===== src/rtl/hilo_pkg.sv =====
// Shared encodings and enums for the multiply / HI-LO unit.
package hilo_pkg;
    localparam logic [5:0] OP_SPECIAL  = 6'b000000;
    localparam logic [5:0] OP_SPECIAL2 = 6'b011100;

    localparam logic [5:0] FN_MULT  = 6'b011000;
    localparam logic [5:0] FN_MULTU = 6'b011001;
    localparam logic [5:0] FN_MUL   = 6'b000010;
    localparam logic [5:0] FN_MADD  = 6'b000000;
    localparam logic [5:0] FN_MSUB  = 6'b000100;
    localparam logic [5:0] FN_MTHI  = 6'b010001;
    localparam logic [5:0] FN_MTLO  = 6'b010011;
    localparam logic [5:0] FN_MFHI  = 6'b010000;
    localparam logic [5:0] FN_MFLO  = 6'b010010;

    localparam logic [3:0] ALUOP_MUL = 4'b1111;

    typedef enum logic [1:0] {IDLE, MULT, FIN} state_e;
    typedef enum logic [2:0] {K_MULT, K_MULTU, K_MUL, K_MADD, K_MSUB} op_kind_e;
endpackage


===== src/rtl/hilo_mult_unit_if.sv =====
// EX-stage request / HI-LO result bundle for the multiply unit.
interface hilo_mult_unit_if #(
    parameter int WIDTH = 32
);
    logic             Valid;
    logic [3:0]       ALUOp;
    logic [5:0]       Opcode;
    logic [5:0]       Funct;
    logic [WIDTH-1:0] A;
    logic [WIDTH-1:0] B;
    logic             Flush;
    logic             Busy;
    logic             Stall;
    logic             Done;
    logic [WIDTH-1:0] MulResult;
    logic [WIDTH-1:0] HI;
    logic [WIDTH-1:0] LO;

    modport master (
        output Valid, ALUOp, Opcode, Funct, A, B, Flush,
        input  Busy, Stall, Done, MulResult, HI, LO
    );

    modport slave (
        input  Valid, ALUOp, Opcode, Funct, A, B, Flush,
        output Busy, Stall, Done, MulResult, HI, LO
    );
endinterface


===== src/rtl/hilo_mult_unit_shift_add_core.sv =====
// Unsigned radix-2 shift-add multiplier: one partial product per i_step.
module shift_add_core #(
    parameter int WIDTH = 32
) (
    input  logic               i_clk,
    input  logic               i_rst_n,
    input  logic               i_start,
    input  logic               i_step,
    input  logic               i_clear,
    input  logic [WIDTH-1:0]   i_a,
    input  logic [WIDTH-1:0]   i_b,
    output logic [2*WIDTH-1:0] o_product
);
    logic [2*WIDTH-1:0] r_acc;
    logic [2*WIDTH-1:0] r_mcand;
    logic [WIDTH-1:0]   r_mplier;

    always_ff @(posedge i_clk or negedge i_rst_n) begin
        if (!i_rst_n) begin
            r_acc    <= '0;
            r_mcand  <= '0;
            r_mplier <= '0;
        end else if (i_clear) begin
            r_acc    <= '0;
            r_mcand  <= '0;
            r_mplier <= '0;
        end else if (i_start) begin
            r_acc    <= '0;
            r_mcand  <= {{WIDTH{1'b0}}, i_a};
            r_mplier <= i_b;
        end else if (i_step) begin
            if (r_mplier[0]) begin
                r_acc <= r_acc + r_mcand;
            end
            r_mcand  <= r_mcand << 1;
            r_mplier <= r_mplier >> 1;
        end
    end

    assign o_product = r_acc;
endmodule


===== src/rtl/hilo_mult_unit.sv =====
// Multi-cycle multiply / HI-LO unit: decode, FSM, sign fix-up, accumulate and
// the architectural HI/LO registers around an unsigned shift-add core.
module hilo_mult_unit
    import hilo_pkg::*;
#(
    parameter int WIDTH = 32,
    parameter int CNT_W = 6
) (
    input logic             Clk,
    input logic             Rst_n,
    hilo_mult_unit_if.slave bus
);
    state_e             r_state;
    state_e             w_next;
    op_kind_e           r_kind;
    op_kind_e           w_kind;
    logic               r_neg;
    logic               w_neg;
    logic [CNT_W-1:0]   r_cnt;
    logic [WIDTH-1:0]   r_hi;
    logic [WIDTH-1:0]   r_lo;
    logic [WIDTH-1:0]   r_mulres;
    logic               r_done;

    logic w_sp, w_sp2;
    logic w_dec_mult, w_dec_multu, w_dec_mul, w_dec_madd, w_dec_msub;
    logic w_dec_mthi, w_dec_mtlo, w_dec_mfhi, w_dec_mflo;
    logic w_dec_mul_class, w_dec_any, w_accept;
    logic w_start, w_step, w_clear, w_commit;
    logic [WIDTH-1:0]   w_mag_a;
    logic [WIDTH-1:0]   w_mag_b;
    logic [2*WIDTH-1:0] w_prod_u;
    logic [2*WIDTH-1:0] w_prod;
    logic [2*WIDTH-1:0] w_hilo;

    function automatic logic [WIDTH-1:0] magnitude(input logic [WIDTH-1:0] v,
                                                   input logic is_signed);
        return (is_signed && v[WIDTH-1]) ? -v : v;
    endfunction

    assign w_sp  = (bus.Opcode == OP_SPECIAL);
    assign w_sp2 = (bus.Opcode == OP_SPECIAL2);

    assign w_dec_mult  = w_sp  && (bus.Funct == FN_MULT)  && (bus.ALUOp == ALUOP_MUL);
    assign w_dec_multu = w_sp  && (bus.Funct == FN_MULTU) && (bus.ALUOp == ALUOP_MUL);
    assign w_dec_mul   = w_sp2 && (bus.Funct == FN_MUL);
    assign w_dec_madd  = w_sp2 && (bus.Funct == FN_MADD);
    assign w_dec_msub  = w_sp2 && (bus.Funct == FN_MSUB);
    assign w_dec_mthi  = w_sp  && (bus.Funct == FN_MTHI);
    assign w_dec_mtlo  = w_sp  && (bus.Funct == FN_MTLO);
    assign w_dec_mfhi  = w_sp  && (bus.Funct == FN_MFHI);
    assign w_dec_mflo  = w_sp  && (bus.Funct == FN_MFLO);

    assign w_dec_mul_class = w_dec_mult | w_dec_multu | w_dec_mul | w_dec_madd | w_dec_msub;
    assign w_dec_any       = w_dec_mul_class | w_dec_mthi | w_dec_mtlo | w_dec_mfhi | w_dec_mflo;
    assign w_accept        = (r_state == IDLE) && bus.Valid && !bus.Flush;

    always_comb begin
        w_kind = K_MULT;
        if (w_dec_multu)     w_kind = K_MULTU;
        else if (w_dec_mul)  w_kind = K_MUL;
        else if (w_dec_madd) w_kind = K_MADD;
        else if (w_dec_msub) w_kind = K_MSUB;
    end

    // The core only ever sees magnitudes; the sign is re-applied at FIN.
    assign w_neg   = (w_kind != K_MULTU) && (bus.A[WIDTH-1] ^ bus.B[WIDTH-1]);
    assign w_mag_a = magnitude(bus.A, w_kind != K_MULTU);
    assign w_mag_b = magnitude(bus.B, w_kind != K_MULTU);

    shift_add_core #(.WIDTH(WIDTH)) u_core (
        .i_clk     (Clk),
        .i_rst_n   (Rst_n),
        .i_start   (w_start),
        .i_step    (w_step),
        .i_clear   (w_clear),
        .i_a       (w_mag_a),
        .i_b       (w_mag_b),
        .o_product (w_prod_u)
    );

    assign w_prod = r_neg ? -w_prod_u : w_prod_u;
    assign w_hilo = {r_hi, r_lo};

    always_ff @(posedge Clk or negedge Rst_n) begin
        if (!Rst_n) begin
            r_state <= IDLE;
        end else begin
            r_state <= w_next;
        end
    end

    always_comb begin
        w_next   = r_state;
        w_start  = 1'b0;
        w_step   = 1'b0;
        w_clear  = 1'b0;
        w_commit = 1'b0;
        case (r_state)
            IDLE: begin
                if (w_accept && w_dec_mul_class) begin
                    w_next  = MULT;
                    w_start = 1'b1;
                end
            end
            MULT: begin
                if (bus.Flush) begin
                    w_next  = IDLE;
                    w_clear = 1'b1;
                end else begin
                    w_step = 1'b1;
                    if (r_cnt == CNT_W'(WIDTH - 1)) begin
                        w_next = FIN;
                    end
                end
            end
            FIN: begin
                w_next = IDLE;
                if (bus.Flush) begin
                    w_clear = 1'b1;
                end else begin
                    w_commit = 1'b1;
                end
            end
            default: w_next = IDLE;
        endcase
    end

    always_ff @(posedge Clk or negedge Rst_n) begin
        if (!Rst_n) begin
            r_cnt    <= '0;
            r_kind   <= K_MULT;
            r_neg    <= 1'b0;
            r_hi     <= '0;
            r_lo     <= '0;
            r_mulres <= '0;
            r_done   <= 1'b0;
        end else begin
            r_done <= w_commit;
            if (w_start) begin
                r_cnt  <= '0;
                r_kind <= w_kind;
                r_neg  <= w_neg;
            end else if (w_step) begin
                r_cnt <= r_cnt + CNT_W'(1);
            end
            // Moves only happen from IDLE, so they never collide with a commit.
            if (w_commit) begin
                case (r_kind)
                    K_MUL:   r_mulres     <= w_prod[WIDTH-1:0];
                    K_MADD:  {r_hi, r_lo} <= w_hilo + w_prod;
                    K_MSUB:  {r_hi, r_lo} <= w_hilo - w_prod;
                    default: {r_hi, r_lo} <= w_prod;
                endcase
            end else if (w_accept) begin
                if (w_dec_mthi) r_hi <= bus.A;
                if (w_dec_mtlo) r_lo <= bus.A;
            end
        end
    end

    assign bus.Busy      = (r_state != IDLE);
    assign bus.Stall     = (r_state != IDLE) && bus.Valid && w_dec_any;
    assign bus.Done      = r_done;
    assign bus.MulResult = r_mulres;
    assign bus.HI        = r_hi;
    assign bus.LO        = r_lo;
endmodule


===== src/flat_wrapper.sv =====
// flat-port wrapper written by rule: the top's interface ports become plain ports
module hilo_mult_unit_flat import hilo_pkg::*;
#(
    parameter int WIDTH = 32,
    parameter int CNT_W = 6
)
  (Clk, Rst_n, bus_Valid, bus_ALUOp, bus_Opcode, bus_Funct, bus_A, bus_B, bus_Flush, bus_Busy, bus_Stall, bus_Done, bus_MulResult, bus_HI, bus_LO);
  hilo_mult_unit_if #(.WIDTH(WIDTH)) bus_i ();
  input logic Clk;
  input logic Rst_n;
  input wire logic [$bits(bus_i.Valid)-1:0] bus_Valid;
  input wire logic [$bits(bus_i.ALUOp)-1:0] bus_ALUOp;
  input wire logic [$bits(bus_i.Opcode)-1:0] bus_Opcode;
  input wire logic [$bits(bus_i.Funct)-1:0] bus_Funct;
  input wire logic [$bits(bus_i.A)-1:0] bus_A;
  input wire logic [$bits(bus_i.B)-1:0] bus_B;
  input wire logic [$bits(bus_i.Flush)-1:0] bus_Flush;
  output wire logic [$bits(bus_i.Busy)-1:0] bus_Busy;
  output wire logic [$bits(bus_i.Stall)-1:0] bus_Stall;
  output wire logic [$bits(bus_i.Done)-1:0] bus_Done;
  output wire logic [$bits(bus_i.MulResult)-1:0] bus_MulResult;
  output wire logic [$bits(bus_i.HI)-1:0] bus_HI;
  output wire logic [$bits(bus_i.LO)-1:0] bus_LO;
  assign bus_i.Valid = bus_Valid;
  assign bus_i.ALUOp = bus_ALUOp;
  assign bus_i.Opcode = bus_Opcode;
  assign bus_i.Funct = bus_Funct;
  assign bus_i.A = bus_A;
  assign bus_i.B = bus_B;
  assign bus_i.Flush = bus_Flush;
  assign bus_Busy = bus_i.Busy;
  assign bus_Stall = bus_i.Stall;
  assign bus_Done = bus_i.Done;
  assign bus_MulResult = bus_i.MulResult;
  assign bus_HI = bus_i.HI;
  assign bus_LO = bus_i.LO;
  hilo_mult_unit #(.WIDTH(WIDTH), .CNT_W(CNT_W)) u_core (.Clk(Clk), .Rst_n(Rst_n), .bus(bus_i));
endmodule

===== config.mk =====
export PLATFORM = ihp-sg13g2
export DESIGN_NAME = hilo_mult_unit_flat
export DESIGN_NICKNAME = d
export VERILOG_FILES = /design/src/rtl/hilo_pkg.sv /design/src/rtl/hilo_mult_unit_if.sv /design/src/rtl/hilo_mult_unit_shift_add_core.sv /design/src/rtl/hilo_mult_unit.sv /design/src/flat_wrapper.sv
export SDC_FILE = /design/constraint.sdc
export NUM_CORES = 1
export LEC_CHECK = 0
export BUFFER_PORTS_ARGS = -buffer_cell sg13g2_buf_4
export CAP_MARGIN = 10
export CELL_PAD_IN_SITES_DETAIL_PLACEMENT = 1
export CELL_PAD_IN_SITES_GLOBAL_PLACEMENT = 1
export CORE_MARGIN = 24
export CORE_UTILIZATION = 35
export DETAILED_ROUTE_END_ITERATION = 10
export HOLD_SLACK_MARGIN = 0.03
export PLACE_DENSITY_LB_ADDON = 0.1
export SYNTH_ARGS = -nofsm -noshare
export SYNTH_HDL_FRONTEND = slang
export SYNTH_SLANG_ARGS = --single-unit
export TNS_END_PERCENT = 1

===== constraint.sdc =====
create_clock -name Clk -period 3.5 [get_ports Clk]
set_input_delay 0.35 -clock Clk [delete_from_list [all_inputs] [get_ports Clk]]
set_output_delay 0.35 -clock Clk [all_outputs]
set_load 0.005 [all_outputs]

==> impl_metrics.ini, run 1 <==
[critical_path]
r2r_cells = 29
arrival_ns = 4.27
cp_top_family = compound AO/OA/AOI/OAI gates
path_buf_inv = 6
crit_top_cell = a21oi_2
slowest_stage = or4_1
cp_max_fo = 6
r2r-end = u_core.bus.HI[30]$_DFFE_PN0P_
end_kind = flip-flop
worstSetupPathType = flip-flop to flip-flop
start_kind = flip-flop
required_ns = 3.65
cp_slowest_stage_delay_ns = 0.26
reg2reg_slack_ns = -0.61
worstReg2RegStart = u_core.u_core.o_product[1]$_DFFE_PN0P_

[min_path]
worst_hold_path_type = input pin to flip-flop
min-delay-start = bus_B[31]
hold_depth = 3
hold_path_end = u_core.u_core.r_mplier[31]$_DFFE_PN0P_

[cells_and_area]
fin_area_um2 = 65100
area_growth_pct = 20.7
fin_nets = 5630
layout-drive-gt1-share_pct = 9.17
multi_input_area_um2 = 35000
n_antenna_cell = 0
fillers = 11600
seqCellArea_um2 = 13200

[timing]
rsz0062_at_grt = true
min_period_ns = 4.11
drv_fanout = 0
fin_ws_ns = -0.615
max_slew_margin_pct = 56.3
setup-tns-final_ns = -10.44
max_freq_mhz = 243
setup_viol = 42
slew_violations = 0
worstMarginPinSlew_ns = 1.09
hold_viol_final = 0
skew_ns = 0.0101
fin_crit_sh_pct = 118

[drt]
ant_nets = 0
first_pass_iters = 4
drt_wl_total_um = 181000
vias_per_cell = 6.28
drt_iter0_markers = 1912
drc_errors = 0
vias = 34900
wl_per_cell_um = 32.5

[floorplan]
dieArea_um2 = 194000
core_region_area_um2 = 153000
die_w_um = 440
pin_count = 183
initial_core_util_pct = 35.3
core.rowCount = 103
die_h_um = 440
n_tap_cell = 0

[power]
ir_worst_vdd_mv = 6.91
p_leak_uw = 5.25
share_seq_of_total_power_pct = 51.3
clkPwrFrac_pct = 40.0
total_power_uw = 8020
swShare_pct = 19.7
p_int_uw = 6430
combPwrFrac_pct = 8.7
switchingPower_uw = 1580
power_density_nw_per_um2 = 123

[yosys]
ys_ff_latch = 269
syn-instance-count = 4535
synth_most_common_cell = o21ai_1
syn_area_um2 = 53900
synth_warnings = 1
ys_top_cells_by_count = o21ai_1, nand2_1, buf_1
ys.flop_type = dfrbpq_1
postSynthAreaPerCell_um2 = 11.9
yosysTopAreaCell = dfrbpq_1
ys_top_cells_by_area = dfrbpq_1, o21ai_1, xnor2_1
ys_types = 38
synth_top_area_share_pct = 24.5
syn-num-nets = 4619
ys_seq_area_share_pct = 24.5

[global_routing]
gr-usage-all-layers_pct = 11.7
antenna_found_initial = 2
globalRoutemetal2Util_pct = 26.3
use_metal4_pct = 0.250
grt_overflow = 0
grt_pass1_wl_um = 267000
metal3_usage_pct = 20.9
grt_pass1_vias = 36400
grt_max_degree = 9
busiest_layer = Metal2

[cts]
cts_tree = built
clk_latency_ns = 0.29
cts_root_buf = buf_16
path_clk_slew_ns = 0.03
cts_buffers = 43
htreeDepth = 3
clock_sinks = 269
cts_buffer_depth = 3
cts-hold-fix-buffers = 0

[place]
hpwlAfterDp_um = 150000
portBuffers = 182
pre_cts_slack_ns = -0.849
gp_congestion = 0.541
dpl-instance-area_um2 = 61500

[run_status]
outcome = finished, violations left
violations = negative setup slack

[flow_run]
cap_violations = 0
## layout make-up
type | count | share of cell area (%)
clock buffer | 50 | 3.45
inverter | 194 | 1.63
multi-input combinational | 3477 | 53.9
sequential | 269 | 20.3
timing repair buffer | 1561 | 20.8
## worst min-delay path, stage by stage
cell     delay [ns]
buf_4          0.07
nand3_1        0.05
nand2_1        0.05
## worst max-delay path by stage
stage                                                      start                       endpoint  cells after the start
after CTS                 u_core.u_core.o_product[1]$_DFFE_PN0P_  u_core.bus.HI[31]$_DFFE_PN0P_                     29
after global placement                  u_core.r_neg$_DFFE_PN0P_  u_core.bus.HI[27]$_DFFE_PN0P_                     26
after detailed placement                u_core.r_neg$_DFFE_PN0P_  u_core.bus.HI[27]$_DFFE_PN0P_                     26
after global routing      u_core.u_core.o_product[1]$_DFFE_PN0P_  u_core.bus.HI[30]$_DFFE_PN0P_                     29
final                     u_core.u_core.o_product[1]$_DFFE_PN0P_  u_core.bus.HI[30]$_DFFE_PN0P_                     29
after floorplan           u_core.u_core.o_product[3]$_DFFE_PN0P_  u_core.bus.HI[30]$_DFFE_PN0P_                     31
## layer usage
layer,vias to the layer above,routed length (um)
Metal1,17600,-
Metal2,16500,86600
Metal3,707,88000
Metal4,14,5930
Metal5,-,114
## layout by cell type (no fill, tap or decap), drive strengths merged, types with 134 or more instances in the layout
| cell | instances |
|---|---|
| nor2 | 414 |
| inv | 194 |
| a21oi | 356 |
| dfrbpq | 269 |
| nor3 | 158 |
| xor2 | 134 |
| a22oi | 147 |
| xnor2 | 297 |
| o21ai | 608 |
| nand2 | 477 |
| buf | 1611 |
## state kept, by name, indices dropped and copies added (netlist names)
register                 flops
u_core.u_core.o_product     64
u_core.u_core.r_mcand       64
u_core.bus.HI               32
u_core.bus.LO               32
u_core.bus.MulResult        32
u_core.u_core.r_mplier      32
u_core.r_cnt                 6
u_core.r_kind                3
u_core.r_state               2
u_core.bus.Done              1
u_core.r_neg                 1
## cells by family after synthesis
logic type | synth area share, %
buffers and inverters | 11.3
AND/OR/NAND/NOR | 27.0
multiplexers | 0.505
flip-flops | 24.5
XOR/XNOR | 11.6
AO/OA/AOI/OAI | 25.1
## metrics by stage
stage	cells	hold slack, ns	utilization (%)
finish	5551	0.273	42.6
floorplan	4535	0.267	-
global placement	5420	0.285	40.3
global route	5551	0.206	42.6
detailed placement	5420	0.293	40.3
CTS	5529	0.187	42.3
## power by group through the flow
stage               clock [uW]  combinational [uW]  sequential (uW)
finish                    3210                 696             4110
detailed placement           0                 677             4140
global placement             0                 667             4140
floorplan                    0                 374             4140
global route              3350                 761             4110
CTS                       3220                 689             4110
## what timing repair did
action | 4_1_cts | 5_1_grt
gates resized for setup | 73 | 53
endpoints found under the hold margin | 0 | 0
pin swaps | 83 | 80
endpoints found under the setup margin | 52 | 68
setup buffers | 59 | 24
Note: power is estimated with default switching activity, not from simulation.
==> run 2: changes to the inputs <==
==> constraint.sdc (replaced) <==
create_clock -name Clk -period 3.5 [get_ports Clk]
set_input_delay 0.35 -clock Clk [delete_from_list [all_inputs] [get_ports Clk]]
set_output_delay 0.35 -clock Clk [all_outputs]
set_load 0.1 [all_outputs]
==> run 2 against run 1 <==
  * The flow still finishes with violations (negative setup slack)
  * Sequential share of layout area rose by 0.35 points
  * Die area did not move
  * Register-to-register slack got worse by 0.11 ns
  * Highest routed layer unchanged
  * Clock-buffer cell count did not move
  * Utilization fell by 0.69 points
  * Flip-flop and latch count did not move
  * Sequential power barely moved
  * Via count fell by 0.65%
  * Design area fell by 1.6%
  * Non-clock buffer count fell by 103
  * Combinational power fell by 1%
  * Global-route usage fell by 0.089 points
==> impl_metrics.ini, run 2 (synthesized netlist as in run 1, its figures left out) <==
[run_status]
outcome = finished, violations left
violations = negative setup slack

[critical_path]
end_kind = flip-flop
required_ns = 3.64
crit_path_end = u_core.bus.HI[31]$_DFFE_PN0P_
worstSetupPathType = flip-flop to flip-flop
r2r-end = u_core.bus.HI[31]$_DFFE_PN0P_
worstReg2RegStart = u_core.u_core.o_product[4]$_DFFE_PN0P_
slowest_stage = or4_1
arrival_ns = 4.36
start_kind = flip-flop
cp_slowest_stage_delay_ns = 0.28
reg2reg_slack_ns = -0.72
cp_max_fo = 4
r2r_cells = 28
critPathLaunch = u_core.u_core.o_product[4]$_DFFE_PN0P_

[cells_and_area]
seqCellArea_um2 = 13200
fin_nets = 5527
mostFrequentLayoutCells = buf_1, o21ai_1, nand2_1
fin_area_um2 = 64000
fillers = 11600
final_common_cell = buf_1
area_growth_pct = 18.8
layout-drive-gt1-share_pct = 8.76
multi_input_area_um2 = 34900
n_antenna_cell = 0

[timing]
drv_fanout = 0
fin_ws_ns = -0.722
setup-tns-final_ns = -10.83
max_slew_margin_pct = 59.3
max_freq_mhz = 237
skew_ns = 0.0106
hold_ws_ns = 0.249
slew_violations = 0
fin_crit_sh_pct = 121
worstMarginPinSlew_ns = 1.02
min_period_ns = 4.22
rsz0062_at_grt = true
hold_viol_final = 0
setup_viol = 45

[drt]
drt_iter0_markers = 1942
vias_per_cell = 6.36
drc_errors = 0
ant_nets = 0
drt_wl_total_um = 179000
vias = 34600
first_pass_iters = 5
wl_per_cell_um = 32.9

[floorplan]
core.rowCount = 103
n_tap_cell = 0
dieArea_um2 = 194000
pin_count = 183
initial_core_util_pct = 35.3
die_h_um = 440
die_w_um = 440
core_region_area_um2 = 153000

[power]
ir_worst_vdd_mv = 5.20
total_power_uw = 8030
p_leak_uw = 5.32
power_density_nw_per_um2 = 125

[cts]
clk_latency_ns = 0.29
cts_tree = built
path_clk_slew_ns = 0.03
clock_sinks = 269
cts_buffers = 43
cts_buffer_depth = 3
cts_root_buf = buf_16
htreeDepth = 3

[global_routing]
grt_overflow = 0
grt_pass1_vias = 36300
antenna_found_initial = 0
grt_max_degree = 9
gr-usage-all-layers_pct = 11.6
grt_pass1_wl_um = 266000

[place]
gp_congestion = 0.544
dpl-instance-area_um2 = 61100
portBuffers = 182
hpwlAfterDp_um = 150000

[flow_run]
cap_violations = 0

[min_path]
worst_hold_path_type = input pin to flip-flop
[run 2: cell count changes in the layout (fill, tap and decap cells not counted), moves of 5 or more]
cell	before	now
dfrbpq_2	0	6
buf_1	1196	1113
dfrbpq_1	269	263
nand2_1	468	473
buf_4	207	213
nor4_2	24	18
nor4_1	35	41
buf_2	133	117
nand2_2	9	4
buf_8	24	16
[run 2: how the worst min path moves through the flow]
stage,startpoint,endpoint,slack [ns],cells after the start
6_report,bus_B[31],u_core.u_core.r_mplier[31]$_DFFE_PN0P_,0.25,3
4_1_cts,bus_B[31],u_core.u_core.r_mplier[31]$_DFFE_PN0P_,0.18,3
3_3_place_gp,u_core.u_core.r_mplier[31]$_DFFE_PN0P_,u_core.u_core.r_mplier[31]$_DFFE_PN0P_,0.29,2
5_1_grt,bus_B[31],u_core.u_core.r_mplier[31]$_DFFE_PN0P_,0.21,3
2_1_floorplan,u_core.u_core.r_mplier[31]$_DFFE_PN0P_,u_core.u_core.r_mplier[31]$_DFFE_PN0P_,0.27,2
3_5_place_dp,u_core.u_core.r_mplier[31]$_DFFE_PN0P_,u_core.u_core.r_mplier[31]$_DFFE_PN0P_,0.29,2
[run 2: report_power, final]
group / internal [uW] / switching (uW)
Combinational: 273 / 414
Sequential: 4100 / 17.5
Clock: 2060 / 1160
Total: 6430 / 1600
[run 2: repair_timing]
action / 4_1_cts / 5_1_grt
resized for setup: 46 / 47
hold buffers: 0 / 0
pin swaps: 42 / 37
setup buffers: 16 / 8
gates cloned: 0 / 0
setup endpoints to repair: 50 / 65
[run 2: worst max-delay path: cells and delay by family, from the launching register on]
family	cells	cell delay, ns
AO/OA/AOI/OAI	13	1.67
flip-flops	1	0.17
AND/OR/NAND/NOR	10	1.54
buffers and inverters	5	0.72
[run 2: layout make-up]
type,count,share of cell area (%)
Clock buffer,50,3.51
Inverter,194,1.65
Multi-Input combinational cell,3477,54.6
Sequential cell,269,20.6
Timing Repair Buffer,1458,19.7
[run 2: routing by layer]
metal / routed length [um] / up-vias / track usage [%]
Metal5: 48 / - / 0
Metal3: 88000 / 606 / 20.9
Metal1: - / 17400 / -
Metal2: 86400 / 16600 / 25.9
Metal4: 4840 / 7 / 0.220
[run 2: stage by stage]
stage          cells  setup WS [ns]  util (%)
3_5_place_dp    5374         -0.673      40.0
2_1_floorplan   4535         -0.136         -
6_report        5448         -0.722      41.9
4_1_cts         5440         -0.671      41.7
5_1_grt         5448          -1.05      41.9
3_3_place_gp    5374         -0.749      40.0
==> run 3: changes to the inputs <==
--- a/config.mk
+++ b/config.mk
@@ -14,6 +14,7 @@
 export DETAILED_ROUTE_END_ITERATION = 10
 export HOLD_SLACK_MARGIN = 0.03
 export PLACE_DENSITY_LB_ADDON = 0.1
+export SKIP_LAST_GASP = 1
 export SYNTH_ARGS = -nofsm -noshare
 export SYNTH_HDL_FRONTEND = slang
 export SYNTH_SLANG_ARGS = --single-unit
==> run 3 against run 2 <==
  * The flow still finishes with violations (negative setup slack)
  * Fmax increased by 0.56%
  * Non-clock buffer count increased by 1
  * Cell count about the same
  * Clock skew about the same
  * Wire length about the same
  * Register-to-register slack improved by 0.02 ns
  * Worst setup slack improved by 0.024 ns
  * Combinational power decreased by 0.9%
  * Critical path type unchanged
  * Critical endpoint unchanged
  * Largest power group unchanged
==> impl_metrics.ini, run 3 (synthesized netlist as in run 1, its figures left out) <==
[drt]
first_pass_iters = 5
drt_iter0_markers = 1956
drt_wl_total_um = 179000
vias_per_cell = 6.36
drc_errors = 0
wl_per_cell_um = 32.9
ant_nets = 0
vias = 34600

[run_status]
outcome = finished, violations left
violations = negative setup slack

[timing]
max_slew_margin_pct = 60.0
setup_viol = 54
slew_violations = 0
min_period_ns = 4.20
fin_ws_ns = -0.698
fin_crit_sh_pct = 120
drv_fanout = 0
setup-tns-final_ns = -17.09
skew_ns = 0.0109
worstMarginPinSlew_ns = 1.00
rsz0062_at_grt = true
hold_viol_final = 0
max_freq_mhz = 238

[cts]
cts_tree = built
clock_sinks = 269
path_clk_slew_ns = 0.03
cts_buffer_depth = 3
cts_buffers = 43
cts_root_buf = buf_16
clk_latency_ns = 0.29
htreeDepth = 3

[global_routing]
grt_pass1_wl_um = 265000
grt_max_degree = 9
gr-usage-all-layers_pct = 11.6
antenna_found_initial = 0
grt_overflow = 0
grt_pass1_vias = 36200

[critical_path]
worstSetupPathType = flip-flop to flip-flop
arrival_ns = 4.34
start_kind = flip-flop
cp_max_fo = 6
path_buf_inv = 6
cp_slowest_stage_delay_ns = 0.27
required_ns = 3.65
end_kind = flip-flop
cp_top_family = compound AO/OA/AOI/OAI gates
slowest_stage = a221oi_1

[floorplan]
initial_core_util_pct = 35.3
die_h_um = 440
n_tap_cell = 0
core.rowCount = 103
dieArea_um2 = 194000
die_w_um = 440
pin_count = 183
core_region_area_um2 = 153000

[cells_and_area]
fin_nets = 5528
layout-drive-gt1-share_pct = 7.30
area_growth_pct = 18.0
mostFrequentLayoutCells = buf_1, o21ai_1, nand2_1
n_antenna_cell = 0
final_cells = 5449
final_common_cell = buf_1

[power]
p_leak_uw = 5.34
ir_worst_vdd_mv = 5.16
power_density_nw_per_um2 = 126
total_power_uw = 8020

[min_path]
worst_hold_path_type = input pin to flip-flop

[place]
hpwlAfterDp_um = 150000
gp_congestion = 0.544
portBuffers = 182
place.detailed.instances = 5374

[flow_run]
cap_violations = 0
-- run 3: timing repair --
action	CTS	global route
setup endpoints to repair	50	69
resized for setup	0	5
hold buffers	0	0
setup buffers	16	9
pin swaps	16	21
endpoints found under the hold margin	0	0
-- run 3: path summary, 6_finish.rpt --
path / cells after the start / slack [ns] / from / to
hold / removal: 3 / 0.25 / bus_B[31] / u_core.u_core.r_mplier[31]$_DFFE_PN0P_
setup reg to reg: 29 / -0.70 / u_core.u_core.o_product[0]$_DFFE_PN0P_ / u_core.bus.HI[31]$_DFFE_PN0P_
max in group asynchronous: 5 / 2.09 / Rst_n / u_core.bus.MulResult[2]$_DFFE_PN0P_
min in group asynchronous: 1 / 0.33 / Rst_n / u_core.u_core.o_product[23]$_DFFE_PN0P_
hold reg to reg: 2 / 0.29 / u_core.u_core.r_mplier[31]$_DFFE_PN0P_ / u_core.u_core.r_mplier[31]$_DFFE_PN0P_
setup / recovery: 29 / -0.70 / u_core.u_core.o_product[0]$_DFFE_PN0P_ / u_core.bus.HI[31]$_DFFE_PN0P_
-- run 3: worst min-delay path, cell delays in order --
cell and delay (ns):
buf_4 0.07, nand3_1 0.04, nand2_1 0.04
-- run 3: routing by layer --
layer   wire (um)  vias to the layer above  GRT usage [%]  share of wire, %
Metal1          -                    17400              -                 -
Metal2      86000                    16600           25.8                48
Metal3      88100                      624           20.9                49
Metal4       5080                       15          0.256               2.8
Metal5        118                        -              0             0.066
-- run 3: area by class of cell --
| cell class | count | area (um^2) |
|---|---|---|
| clock buffers | 50 | 2250 |
| multi-input cells | 3477 | 34600 |
| inverters | 194 | 1060 |
| repair buffers | 1459 | 12500 |
| flip-flops and latches | 269 | 13200 |
| fillers | 11700 | 89100 |
-- run 3: power by group --
part           internal [uW]  switching, uW
Combinational            269            412
Sequential              4100           17.4
Clock                   2060           1170
Total                   6420           1590
-- run 3: per-stage QoR --
stage | instance area [um^2] | util, % | hold WS (ns) | worst slack (ns)
after global routing | 63600 | 41.7 | 0.207 | -1.06
after floorplan | 53900 | - | 0.267 | -0.136
after CTS | 63500 | 41.6 | 0.183 | -0.672
final | 63600 | 41.7 | 0.248 | -0.698
after detailed placement | 61100 | 40.0 | 0.291 | -0.673
after global placement | 61100 | 40.0 | 0.286 | -0.749
